<file path="src/rtl/ldpc_pkg.sv">
// Shared constants and state encoding for the LDPC LLR loader.
package ldpc_pkg;

    localparam int LANES     = 36;
    localparam int DEPTH     = 256;
    localparam int FRAME_LEN = LANES * DEPTH;
    localparam int Width_R   = 7;
    localparam int Width_A   = 8;

    typedef enum logic [1:0] {
        S_IDLE = 2'd0,
        S_LOAD = 2'd1,
        S_WAIT = 2'd2
    } state_e;

endpackage

</file>
<file path="src/rtl/ldpc_llr_sat.sv">
// Symmetric saturator from Width_IN to Width_R signed; -2^(Width_R-1) is never produced.
// The sat flag port exists only when LDPC_LLR_SATCNT_EN is defined.
module ldpc_llr_sat
    import ldpc_pkg::*;
#(
    parameter int Width_IN = 8,
    parameter int Width_R  = ldpc_pkg::Width_R
) (
    input  logic [Width_IN-1:0] din,
    output logic [Width_R-1:0]  dout
`ifdef LDPC_LLR_SATCNT_EN
    ,
    output logic                sat
`endif
);

    localparam int SatMax = (1 << (Width_R - 1)) - 1;
    localparam int SatMin = -SatMax;
    localparam logic [Width_R-1:0] PosLim = SatMax[Width_R-1:0];
    localparam logic [Width_R-1:0] NegLim = SatMin[Width_R-1:0];

    int value;

    always_comb begin
        value = int'($signed(din));
        dout  = din[Width_R-1:0];
        if (value > SatMax) begin
            dout = PosLim;
        end else if (value < SatMin) begin
            dout = NegLim;
        end
    end

`ifdef LDPC_LLR_SATCNT_EN
    assign sat = (value > SatMax) || (value < SatMin);
`endif

endmodule

</file>
<file path="src/rtl/ldpc_llr_loader.sv">
// LLR RAM writer for the VPU array: saturates a serial LLR stream into ping-pong banks,
// column-major. Define LDPC_LLR_SATCNT_EN to add the per-frame sat_cnt output.
module ldpc_llr_loader
    import ldpc_pkg::*;
#(
    parameter int Width_IN = 8,
    parameter int Width_R  = ldpc_pkg::Width_R,
    parameter int Width_A  = ldpc_pkg::Width_A,
    parameter int LANES    = ldpc_pkg::LANES
) (
    input  logic                clk,
    input  logic                reset,
    input  logic [Width_IN-1:0] llr_din,
    input  logic                llr_valid,
    input  logic                llr_sof,
    output logic                llr_ready,
    output logic [LANES-1:0]    lram_wren,
    output logic [Width_A:0]    lram_waddr,
    output logic [Width_R-1:0]  lram_wdata,
    output logic                frame_rdy,
    output logic                frame_bank,
    input  logic                dec_done,
    output logic                sof_err
`ifdef LDPC_LLR_SATCNT_EN
    ,
    output logic [13:0]         sat_cnt
`endif
);

    localparam int LaneW = $clog2(LANES);
    localparam logic [LaneW-1:0]   LastLane = LaneW'(LANES - 1);
    localparam logic [Width_A-1:0] LastAddr = '1;
    localparam logic [Width_A-1:0] AddrOne  = Width_A'(1);
    localparam logic [LANES-1:0]   LaneOne  = LANES'(1);

    state_e state_q, state_d;
    logic [LaneW-1:0]   lane_q, lane_d;
    logic [Width_A-1:0] addr_q, addr_d;
    logic               wr_bank_q, wr_bank_d;
    logic               rd_bank_q, rd_bank_d;
    logic [1:0]         bank_full_q, bank_full_d;

    logic               accept, release_bank, last_sample, other_full;
    logic               wr_en, restart, frame_end;
    logic [LaneW-1:0]   wr_lane;
    logic [Width_A-1:0] wr_addr;

    logic [LANES-1:0]   wren_q;
    logic [Width_A:0]   waddr_q;
    logic [Width_R-1:0] wdata_q;
    logic               sof_err_q;
    // Last write of a frame is in flight; bank_full is set one cycle after it lands.
    logic               done_q, done_bank_q;

    logic [Width_R-1:0] sat_val;
`ifdef LDPC_LLR_SATCNT_EN
    logic               sat_flag;
    logic [13:0]        run_cnt_q, sat_cnt_q;
`endif

    ldpc_llr_sat #(
        .Width_IN(Width_IN),
        .Width_R (Width_R)
    ) u_sat (
        .din (llr_din),
        .dout(sat_val)
`ifdef LDPC_LLR_SATCNT_EN
        ,
        .sat (sat_flag)
`endif
    );

    assign accept       = llr_valid & llr_ready;
    assign release_bank = dec_done & frame_rdy;
    assign last_sample  = (lane_q == LastLane) && (addr_q == LastAddr);
    // A release this cycle of the other bank frees it for the next frame.
    assign other_full   = bank_full_q[~wr_bank_q] &
                          ~(release_bank & (rd_bank_q != wr_bank_q));

    always_ff @(posedge clk) begin
        if (reset) begin
            state_q <= S_IDLE;
        end else begin
            state_q <= state_d;
        end
    end

    always_comb begin
        state_d   = state_q;
        lane_d    = lane_q;
        addr_d    = addr_q;
        wr_bank_d = wr_bank_q;
        wr_en     = 1'b0;
        wr_lane   = lane_q;
        wr_addr   = addr_q;
        restart   = 1'b0;
        frame_end = 1'b0;
        unique case (state_q)
            S_IDLE: begin
                if (accept && llr_sof) begin
                    wr_en   = 1'b1;
                    wr_lane = '0;
                    wr_addr = '0;
                    lane_d  = '0;
                    addr_d  = AddrOne;
                    state_d = S_LOAD;
                end
            end
            S_LOAD: begin
                if (accept) begin
                    wr_en = 1'b1;
                    if (llr_sof) begin
                        restart = 1'b1;
                        wr_lane = '0;
                        wr_addr = '0;
                        lane_d  = '0;
                        addr_d  = AddrOne;
                    end else if (last_sample) begin
                        frame_end = 1'b1;
                        lane_d    = '0;
                        addr_d    = '0;
                        wr_bank_d = ~wr_bank_q;
                        state_d   = other_full ? S_WAIT : S_IDLE;
                    end else begin
                        addr_d = addr_q + AddrOne;
                        if (addr_q == LastAddr) begin
                            lane_d = lane_q + 1'b1;
                        end
                    end
                end
            end
            S_WAIT: begin
                if (release_bank) begin
                    state_d = S_IDLE;
                end
            end
            default: state_d = S_IDLE;
        endcase
    end

    always_comb begin
        llr_ready  = (state_q != S_WAIT);
        frame_rdy  = |bank_full_q;
        frame_bank = rd_bank_q;
    end

    always_comb begin
        bank_full_d = bank_full_q;
        rd_bank_d   = rd_bank_q;
        if (release_bank) begin
            bank_full_d[rd_bank_q] = 1'b0;
            rd_bank_d              = ~rd_bank_q;
        end
        if (done_q) begin
            bank_full_d[done_bank_q] = 1'b1;
        end
    end

    always_ff @(posedge clk) begin
        if (reset) begin
            lane_q      <= '0;
            addr_q      <= '0;
            wr_bank_q   <= 1'b0;
            rd_bank_q   <= 1'b0;
            bank_full_q <= '0;
        end else begin
            lane_q      <= lane_d;
            addr_q      <= addr_d;
            wr_bank_q   <= wr_bank_d;
            rd_bank_q   <= rd_bank_d;
            bank_full_q <= bank_full_d;
        end
    end

    always_ff @(posedge clk) begin
        if (reset) begin
            wren_q      <= '0;
            waddr_q     <= '0;
            wdata_q     <= '0;
            sof_err_q   <= 1'b0;
            done_q      <= 1'b0;
            done_bank_q <= 1'b0;
        end else begin
            wren_q      <= wr_en ? (LaneOne << wr_lane) : '0;
            sof_err_q   <= restart;
            done_q      <= frame_end;
            done_bank_q <= wr_bank_q;
            if (wr_en) begin
                waddr_q <= {wr_bank_q, wr_addr};
                wdata_q <= sat_val;
            end
        end
    end

`ifdef LDPC_LLR_SATCNT_EN
    // n=0 writes happen only on sof, so they restart the running count.
    always_ff @(posedge clk) begin
        if (reset) begin
            run_cnt_q <= '0;
            sat_cnt_q <= '0;
        end else begin
            if (wr_en && (wr_lane == '0) && (wr_addr == '0)) begin
                run_cnt_q <= 14'(sat_flag);
            end else if (wr_en) begin
                run_cnt_q <= run_cnt_q + 14'(sat_flag);
            end
            if (done_q) begin
                sat_cnt_q <= run_cnt_q;
            end
        end
    end

    assign sat_cnt = sat_cnt_q;
`endif

    assign lram_wren  = wren_q;
    assign lram_waddr = waddr_q;
    assign lram_wdata = wdata_q;
    assign sof_err    = sof_err_q;

endmodule

</file>
<file path="config.mk">
export PLATFORM = asap7
export DESIGN_NAME = ldpc_llr_loader
export DESIGN_NICKNAME = d
export VERILOG_FILES = /design/src/rtl/ldpc_pkg.sv /design/src/rtl/ldpc_llr_sat.sv /design/src/rtl/ldpc_llr_loader.sv
export SDC_FILE = /design/constraint.sdc
export NUM_CORES = 1
export LEC_CHECK = 0
export BUFFER_PORTS_ARGS = -buffer_cell BUFx2_ASAP7_75t_R
export CAP_MARGIN = 0
export CELL_PAD_IN_SITES_DETAIL_PLACEMENT = 0
export CELL_PAD_IN_SITES_GLOBAL_PLACEMENT = 1
export CORE_UTILIZATION = 35
export CORNER = BC
export CTS_BUF_LIST = BUFx2_ASAP7_75t_R
export CTS_CLUSTER_DIAMETER = 10
export CTS_CLUSTER_SIZE = 8
export DETAILED_ROUTE_END_ITERATION = 16
export GPL_TIMING_DRIVEN = 0
export PLACE_DENSITY_LB_ADDON = 0.1
export SLEW_MARGIN = 20
export SYNTH_ARGS = -nofsm -noshare
export SYNTH_HDL_FRONTEND = slang
export SYNTH_SLANG_ARGS = --single-unit
export TNS_END_PERCENT = 10
</file>
<file path="constraint.sdc">
# times in ps, capacitances in fF
create_clock -name clk -period 260 [get_ports clk]
set_clock_uncertainty 10 [all_clocks]
set_input_delay 52 -clock clk [delete_from_list [all_inputs] [get_ports clk]]
set_output_delay 52 -clock clk [all_outputs]
set_load 2 [all_outputs]
</file>
== Word-level counts from Yosys, hierarchy flattened ==
Cells that the tools add are included.
Operators by class
  divide/modulo/power cells: 0
  mux-type cells: 40
  add/subtract/negate cells: 2
  $mul: 0
  reductions and logical operators: 14
  bitwise operators: 14
  eq/ne operators: 12
  magnitude comparators: 7
  shifts and indexed selects: 1
Operators by type and width (count)
  $mux 8: 7
  $mux 6: 7
  $shl 1x6->36 const A: 1
  $pmux 8 s2: 2
  $pmux 6 s2: 2
  $mux 2: 8
  $mux 7: 2
  $ne 2x2->1 const B: 6
  $add 8x1->8 const B: 1
  $eq 8x8->1 const B: 1
  $gt 8x7->1 const B: 1
  $lt 8x7->1 const B: 1
  $mux 1: 8
  $not 1->1: 7
  $add 6x1->6 const B: 1
  $eq 6x6->1 const B: 1
  $lt 1x2->1 const B: 3
  $pmux 2 s3: 1
  $reduce_and 3->1: 2
  $reduce_and 5->1: 1
  $and 1x1->1: 4
  $logic_and 1x1->1: 4
  $ne 4x4->1 const B: 1
  $reduce_and 4->1: 1
  14 further kinds: 17
Word-level totals
  memories kept: 0
  RAM bits: 0
  register bits after elaboration: 75
  bits in latches: 0
  logic and storage cells: 102
  memory bits (read-only): 0
  bits of input ports: 13
  output and inout port bits: 56

== Logic depth before layout (Yosys ltp) ==
Gate-level depths: netlist of run 1.
  word-level depth: 10
  mapped depth: 6
  mapped depth without buffers: 4

== Hierarchy ==
A second synthesis of run 1 with hierarchy kept.
Unflattened totals
  cell total of the unflattened synthesis: 348
  area total of the unflattened synthesis: 45.315 um2
By module, submodules not included
  ldpc_llr_loader: instances 1, cells an instance 336, area each 43.857 um2, seq. area each 21.870 um2
  ldpc_llr_sat: instances 1, cells an instance 12, area each 1.458 um2, seq. area each 0.000 um2

== Worst setup path after synthesis of run 1 ==
Ideal clock, no wire load.
  path type: flip-flop to flip-flop
  start point: register addr_q[3]
  end point: register lane_q[3]
  data required time: 239.9 ps
  stages on the path, launching flop included: 7
  setup time: 10.1 ps
  arrival: 189.3 ps
  path buffers: 2
  path slack: 50.6 ps
  clock period less this slack: 209.4 ps
  path through: DFFHQNx1 -> OR4x1 -> BUFx6f -> OR4x1 -> BUFx6f -> AO33x2 -> OA211x2
On the way
  word-level cells in the longest chain between the ends: 6
  elaborated cells on any way between the ends: 8
  those cells by class: eq/ne: 2; mux: 4; reduce/logical: 2
RTL lines
  from (decl): RTL line ldpc_llr_loader.sv:38  | logic [Width_A-1:0] addr_q, addr_d;
  from (signal assigned): RTL line ldpc_llr_loader.sv:168  | addr_q <= addr_d;
  $eq 8x8->1 (*): RTL line ldpc_llr_loader.sv:75, ldpc_llr_loader.sv:126
  $logic_and 1x1->1: RTL line ldpc_llr_loader.sv:75  | assign last_sample = (lane_q == LastLane) && (addr_q == LastAddr);
  $mux 6: RTL line ldpc_llr_loader.sv:118  | end else if (last_sample) begin
  $mux 6: RTL line ldpc_llr_loader.sv:112  | if (llr_sof) begin
  $mux 6: RTL line ldpc_llr_loader.sv:110  | if (accept) begin
  $pmux 6 s2: RTL line ldpc_llr_loader.sv:98  | unique case (state_q)
  to (signal assigned): RTL line ldpc_llr_loader.sv:167  | lane_q <= lane_d;
  to (decl): RTL line ldpc_llr_loader.sv:37  | logic [LaneW-1:0] lane_q, lane_d;
Mark *: on every way between the ends. The rest lies on a longest branch, timed or not. The select of a mux whose other input is x is not followed.
A chain may end at the register's enable or synchronous reset.

== Worst setup path in the final report of run 1 ==
Same ends and word-level chain as after synthesis.

==> results of run 1 <==
==> worst max-delay path: stages, from the launching register on <==
cell and delay, ps:
DFFHQNx1 51, OR4x1 32, BUFx6f 17, OR4x1 29
BUFx6f 16, AO33x2 31, OA211x2 25
==> sequential cells by signal (all words and copies together), names as in the netlist <==
register / flops
done_bank_q: 1
wr_bank_q: 1
done_q: 1
state_q: 2
sof_err: 1
lram_wren: 36
addr_q: 8
frame_bank: 1
lram_wdata: 7
lane_q: 6
bank_full_q: 2
lram_waddr: 9
==> kinds of logic (layout without fill, tap and decap cells) <==
group / Yosys count / count (layout)
AND/OR/NAND/NOR: 122 / 122
buffers and inverters: 103 / 185
flip-flops: 75 / 75
AO/OA/AOI/OAI: 63 / 63
adder cells (fa/ha/maj): 4 / 4
XOR/XNOR: 3 / 3
==> layout make-up <==
class / instances / area share, %
buffer: 23 / 3.25
timing repair buffer: 66 / 8.57
tap: 84 / 4.36
sequential: 75 / 38.9
clock buffer: 10 / 1.30
inverter: 80 / 6.23
multi-input combinational: 192 / 36.7
clock inverter: 6 / 0.701
==> stage by stage <==
step | cell area (µm²) | power, mW
floorplan | 47.8 | 0.504
detailed placement | 55.0 | 0.521
global route | 56.2 | 0.744
finish | 56.2 | 0.718
global placement | 55.0 | 0.521
CTS | 56.2 | 0.726
==> layer usage <==
layer | GRT usage, % | wire, µm
M4 | 2.58 | 71
M5 | 2.69 | 32
M3 | 11.7 | 428
M7 | 0 | 0
M6 | 0 | 0
M2 | 15.2 | 435
==> worst min path at each step <==
stage                                          start                         end  slack, ps  cells after the start
after floorplan           lram_wdata[0]$_SDFFE_PP0P_  lram_wdata[0]$_SDFFE_PP0P_         31                      1
after global placement    lram_wdata[0]$_SDFFE_PP0P_  lram_wdata[0]$_SDFFE_PP0P_         33                      1
after detailed placement  lram_wdata[0]$_SDFFE_PP0P_  lram_wdata[0]$_SDFFE_PP0P_         33                      1
after CTS                                      reset           done_q$_SDFF_PP0_         10                      3
after global routing                           reset           done_q$_SDFF_PP0_          9                      3
final                                          reset           done_q$_SDFF_PP0_         12                      3
==> cell usage in the layout (no fill, tap or decap), types with 3 or more instances in the layout <==
cell type	instances
AND2x2	32
AND3x1	24
AND4x1	11
AND5x1	6
AO21x1	9
AO32x1	10
AOI211x1	4
AOI221x1	5
BUFx2	97
DFFHQNx1	75
INVx1	80
INVx2	4
MAJx2	4
NAND2x1	8
NAND3x1	3
NOR2x1	12
OA211x2	7
OA21x2	19
OR3x1	8
OR4x1	8
OR4x2	3
XNOR2x2	3
==> power breakdown <==
part | leakage [nW] | internal, mW | switching [mW] | total [mW]
registers | 12.3 | 0.438 | 0.00256 | 0.441
clock network | 0.680 | 0.0607 | 0.155 | 0.215
logic | 21.4 | 0.0262 | 0.0357 | 0.0619
==> run metrics, run 1 <==
max cap viols 0; capturing point of the worst reg2reg path lane_q[3]$_SDFFE_PP0P_; CTS tree done; Top FF cell, synth DFFHQNx1; setup_tns 0 ps; Hold Path Class in -> reg; largest family of logic cells by synthesized area simple AND/OR/NAND/NOR gates; status complete, no violations; # setup viols final 0; ANT nets after route 0; total gr overflow 0; critical path class reg -> reg; Multi-input gate area 20.6 µm²; CTS Root Cell BUFx2; sequential fraction of the synthesis area 45.8%; gpl congestion 0.551; Synth top area share 45.8%; Tcrit/Tclk final 82.2%; initial DRC count 63; Fill cells 722; routed vias/inst 6.11; Worst Setup EP lane_q[3]$_SDFFE_PP0P_; fin crit period 214 ps; Worst setup SP type register; Core Box Area 132 µm²; area delta synth->final 17.5%; FF+latch area 21.9 µm²; slew margin rel. 84.5%; clk sink count 75; clk slew on worst S/H paths 27 ps; CP required 298 ps; Hold WS 11.6 ps; largest net degree at the start of global routing 13; Leak 34.4 nW; slew of the pin with the lowest slew margin 49.7 ps; synthesized-area fraction occupied by adder cells 1.10%; CP startpoint addr_q[3]$_SDFFE_PP0P_; synth unique cells 33; post-route insts no fill 536; Final Hold Vio Count 0; full die area 187 µm²; synthesis-stage register bit count 75; htree depth 3; hold-fix buffers at CTS 0; synthesized cell area 47.8 µm²; Rows 42; Clock Latency Late Sink 48 ps; Crit path arrival time 251 ps; DIE WIDTH 13.7 µm; Vias 3276; Antenna Cells 0; setup slack after layout 46.2 ps; Residual DRC 0; FF-to-FF path depth 6; drt first pass iters 4; cells after synthesis 370; vias in the first global route 3165; most frequent cell after synthesis INVx1; num ports 69; Final Util 42.7%; Initial Util 36.3%; post-synthesis xor/xnor area fraction 1.01%; post-synthesis area per instance 0.129 µm²; synth warn 1; synth top area cells DFFHQNx1 46%, INVx1 7.3%, AND2x2 5.9%; origin of the critical flop-to-flop path addr_q[3]$_SDFFE_PP0P_; DRT Wirelength 968 µm; maximum VDD drop 3170 µV; Die Span Y 13.7 µm; DP Cell Count 520; post-CTS setup buffer count 0; compound-cell area share of the yosys netlist 16.6%; Max Freq 4680 MHz; layout cell share with drive strength beyond 1 40.3%; Worst setup EP type register; Pwr Density 12800 nW/µm²; PostCTS Resize Cnt 0; reg2reg setup slack 46 ps; Syn Nets 383; pre-CTS WS 43.9 ps; global-route wire length before repair 1560 µm; simple-gate share of the synthesized area 24.4%; ys async rst share 0%; RSZ-0062 raised after global routing no; CTS buffer count 9; Total GRT Usage 6.54%; post-DR wirelength/cell 1.81 µm; Layout Nets 460; fin. max-slew vios 0; critical path fanouts, max 10; most frequent cells after synthesis 80 x INVx1, 75 x DFFHQNx1, 32 x AND2x2, 24 x AND3x1, 21 x BUFx2; Max Root-Sink Buffers 2; HPWL reported at the end of detailed placement 713 µm; IO buf count 66; Synth area leader DFFHQNx1
Note: power is estimated with default switching activity, not from simulation.
==> inputs of run 2 (changes only) <==
Clock period 260 ps to 210 ps, I/O delays scaled along.
==> run 2 against run 1 <==
Net effect: sequential share of layout area fell by 0.28 points; wire length is the same; hold slack better by 1.4 ps; setup slack got worse by 41 ps; critical path depth down 1; clock-buffer cell count is the same; register-to-register slack worse by 41 ps; sequential power up 24%; global-route usage about the same; fmax up 4.6%; clock power is 24% higher; highest routed layer unchanged.
==> run metrics, run 2 (synthesized netlist as in run 1, its figures left out) <==
Antenna Cells 0; CTS buffer count 9; GR Layer Usage M4 2.54%; post-route insts no fill 541; fin. max-slew vios 0; initial DRC count 54; Final Util 43.0%; CTS Root Cell BUFx2; ANT nets after route 0; DIE WIDTH 13.7 µm; Design Area, Final 56.6 µm²; Vias 3289; post-DR wirelength/cell 1.79 µm; num ports 69; fin crit period 204 ps; largest net degree at the start of global routing 13; area delta synth->final 18.4%; Layout Nets 465; IO buf count 66; Initial Util 36.3%; # setup viols final 0; total gr overflow 0; Max Root-Sink Buffers 2; Max Freq 4890 MHz; slew of the pin with the lowest slew margin 49.5 ps; Hold WS 13.0 ps; global-route wire length before repair 1570 µm; GR Util M3 11.8%; CTS tree done; Clock Latency Late Sink 48 ps; Worst setup SP type register; htree depth 3; setup slack after layout 5.65 ps; commonest non-fill, non-tap cells in the layout 99 x BUFx2, 80 x INVx1, 75 x DFFHQNx1, 32 x AND2x2, 24 x AND3x1; layout cell share with drive strength beyond 1 40.9%; critical path class reg -> reg; Tcrit/Tclk final 97.3%; crit-path cells OR4x2 -> OR4x1 -> BUFx6f -> AO33x2 -> OA211x2; Final Hold Vio Count 0; vias in the first global route 3181; clk slew on worst S/H paths 29 ps; max reg flops 36; DP Cell Count 520; GR Util M2 15.3%; RSZ-0062 raised after global routing no; gpl congestion 0.551; Residual DRC 0; max cap viols 0; critical path's top delay family simple AND/OR/NAND/NOR gates; routed vias/inst 6.08; Worst setup EP type register; maximum VDD drop 3920 µV; Crit path largest cell delay 49 ps; Crit path arrival time 242 ps; full die area 187 µm²; PostCTS Resize Cnt 0; pre-CTS WS -6.07 ps; critical path fanouts, max 10; Die Span Y 13.7 µm; Core Box Area 132 µm²; Tot Pwr 890 µW; commonest non-fill, non-tap cell in the layout BUFx2; DP Area 55.0 µm²; setup_tns 0 ps; CP max stage cell DFFHQNx1; Total GRT Usage 6.58%; Most Crowded Layer GR M2; DRT Wirelength 968 µm; CP required 247 ps; drt first pass iters 4; HPWL reported at the end of detailed placement 713 µm; Rows 42; Pwr Density 15700 nW/µm²; Hold Path Class in -> reg; clk sink count 75; Leak 34.9 nW; WP buf/inv 1; status complete, no violations; slew margin rel. 84.5%
run 2: cell types whose count changed in the layout (fill, tap and decap cells not counted):
| cell | change |
|---|---|
| BUFx2 | +2 |
| BUFx3 | +3 |
run 2: layer usage:
metal  routed length (µm)  up-vias
M2                    431     1696
M6                      0        0
M1                      -     1397
M4                     76       32
M5                     30        0
M3                    430      164
M7                      0        -
run 2: worst reg2reg max path: stages (launching register included):
cell	delay, ps
DFFHQNx1	49
OR4x2	39
OR4x1	31
BUFx6f	16
AO33x2	33
OA211x2	26
run 2: timing repair:
item | CTS | global route
setup endpoints to repair | 1 | 0
hold buffers | 0 | 2
endpoints found under the hold margin | 0 | 2
setup buffers | 3 | 0
run 2: final cells by class:
cell class              instances  area (µm²)
fillers                       723        75.1
multi-input cells             192        20.6
clock inverters                 6       0.394
plain buffers                  23        1.82
repair buffers                 71        5.22
flip-flops and latches         75        21.9
clock buffers                  10       0.729
well taps                      84        2.45
inverters                      80        3.50
run 2: final timing paths:
path	depth (start not counted)	slack [ps]	to	from
max	5	6	lane_q[3]$_SDFFE_PP0P_	addr_q[5]$_SDFFE_PP0P_
min	4	13	done_q$_SDFF_PP0_	reset
max reg2reg	5	6	lane_q[3]$_SDFFE_PP0P_	addr_q[5]$_SDFFE_PP0P_
min reg2reg	1	34	lram_wdata[0]$_SDFFE_PP0P_	lram_wdata[0]$_SDFFE_PP0P_
run 2: report_power, final:
part / leakage [nW] / internal, mW / switching [mW]
Clock: 0.680 / 0.0751 / 0.191
Combinational: 21.9 / 0.0340 / 0.0455
Sequential: 12.3 / 0.542 / 0.00251
Total: 34.9 / 0.651 / 0.239
==> inputs of run 3 (changes only) <==
Settings changed: CTS_BUF_LIST BUFx2_ASAP7_75t_R to BUFx4_ASAP7_75t_R.
==> run 3 against run 2 <==
Net effect: via count down 1.0%; register-to-register slack about the same; combinational power down 1%; die area unchanged; core utilization up 0.11 points; final area up 0.26%; wire length up 0.21%; cell count down 0.37%; highest routed layer unchanged; power up 5.8%.
==> run metrics, run 3 (synthesized netlist as in run 1, its figures left out) <==
gpl congestion 0.551; post-DR wirelength/cell 1.80 µm; full die area 187 µm²; commonest non-fill, non-tap cell in the layout BUFx2; CTS tree done; Residual DRC 0; critical path class reg -> reg; HPWL reported at the end of detailed placement 713 µm; Pwr Density 16600 nW/µm²; pre-CTS WS -6.07 ps; FF-to-FF path depth 6; num ports 69; clk slew on worst S/H paths 19 ps; initial DRC count 63; CTS Root Cell BUFx4; Design Area, Final 56.7 µm²; Internal Power 702 µW; maximum VDD drop 4280 µV; RSZ-0062 raised after global routing no; slew margin rel. 84.6%; Max Root-Sink Buffers 2; critical path fanouts, max 10; commonest non-fill, non-tap cells in the layout 87 x BUFx2, 80 x INVx1, 75 x DFFHQNx1, 32 x AND2x2, 24 x AND3x1; GR Layer Usage M4 2.54%; setup_tns 0 ps; ANT nets after route 0; Rows 42; WP buf/inv 2; switch share 25.4%; Crit path largest cell delay 43 ps; area delta synth->final 18.7%; crit-path cells OR4x1 -> BUFx6f -> OR4x1 -> BUFx6f -> AO33x2 -> OA211x2; DIE WIDTH 13.7 µm; drt first pass iters 3; DP Area 55.0 µm²; fin crit period 205 ps; total gr overflow 0; DRT Wirelength 970 µm; Max Freq 4870 MHz; vias in the first global route 3186; CTS buffer count 9; Die Span Y 13.7 µm; layout cell share with drive strength beyond 1 40.7%; Antenna Cells 0; Clock Latency Late Sink 47 ps; hold-fix buffers at CTS 0; Leak 35.2 nW; max reg flops 36; Total GRT Usage 6.56%; sequential share of power 58.0%; critical path's top delay family simple AND/OR/NAND/NOR gates; GR Util M2 15.2%; htree depth 3; IO buf count 66; setup slack after layout 4.78 ps; Initial Util 36.3%; Tot Pwr 941 µW; clk sink count 75; Worst setup EP type register; routed vias/inst 6.04; Layout Nets 463; Final Hold Vio Count 0; global-route wire length before repair 1570 µm; CP max stage cell DFFHQNx1; Hold Path Class in -> reg; # setup viols final 0; Logic pwr share 8.3%; largest net degree at the start of global routing 13; slew of the pin with the lowest slew margin 49.2 ps; max cap viols 0; status complete, no violations; Critical Path Stages 6; CP required 246 ps; GR Util M3 11.9%; Core Box Area 132 µm²; Tcrit/Tclk final 97.7%; Psw 239 µW; Vias 3255; Most Crowded Layer GR M2; Crit path arrival time 241 ps; Clk pwr share 33.6%; WHS Path Cells 3; fin. max-slew vios 0; Worst setup SP type register
run 3: power by group through the flow:
stage | Combinational, mW | Sequential [mW] | Clock (mW)
2_1_floorplan | 0.0570 | 0.567 | 0
3_3_place_gp | 0.0772 | 0.567 | 0
3_5_place_dp | 0.0772 | 0.567 | 0
4_1_cts | 0.0789 | 0.547 | 0.325
5_1_grt | 0.0832 | 0.546 | 0.342
6_report | 0.0785 | 0.546 | 0.316
run 3: metrics by stage:
stage	std cells	hold WS, ps	util, %
final	539	3.53	43.1
after global routing	539	1.93	43.1
after CTS	538	2.23	43.0
after detailed placement	520	32.9	41.8
after global placement	520	32.8	41.8
after floorplan	370	30.7	-
run 3: final cells by class:
cell class | instances | area (µm²)
plain buffers | 23 | 1.82
clock buffers | 10 | 1.02
clock inverters | 6 | 0.394
fillers | 718 | 74.9
inverters | 80 | 3.50
multi-input cells | 192 | 20.6
flip-flops and latches | 75 | 21.9
well taps | 84 | 2.45
repair buffers | 69 | 5.07
run 3: worst min-delay path, stage by stage:
cell and delay (ps):
BUFx2 12, NOR3x1 8, AOI221x1 10
run 3: final timing paths:
| kind | slack [ps] | endpoint | start |
|---|---|---|---|
| setup / recovery | 5 | lane_q[3]$_SDFFE_PP0P_ | addr_q[1]$_SDFFE_PP0P_ |
| hold / removal | 4 | lram_wdata[0]$_SDFFE_PP0P_ | llr_din[0] |
| setup reg to reg | 5 | lane_q[3]$_SDFFE_PP0P_ | addr_q[1]$_SDFFE_PP0P_ |
| hold reg to reg | 34 | lram_wdata[0]$_SDFFE_PP0P_ | lram_wdata[0]$_SDFFE_PP0P_ |
run 3: routing by layer:
metal	vias up	wire, µm	part of all wire [%]
M3	154	430	44
M5	0	32	3.3
M7	-	0	0
M6	0	0	0
M1	1393	-	-
M4	32	74	7.6
M2	1676	433	45
run 3: what timing repair did:
item,4_1_cts,5_1_grt
setup buffers,2,1
resized for setup,0,0
setup endpoints to repair,1,1
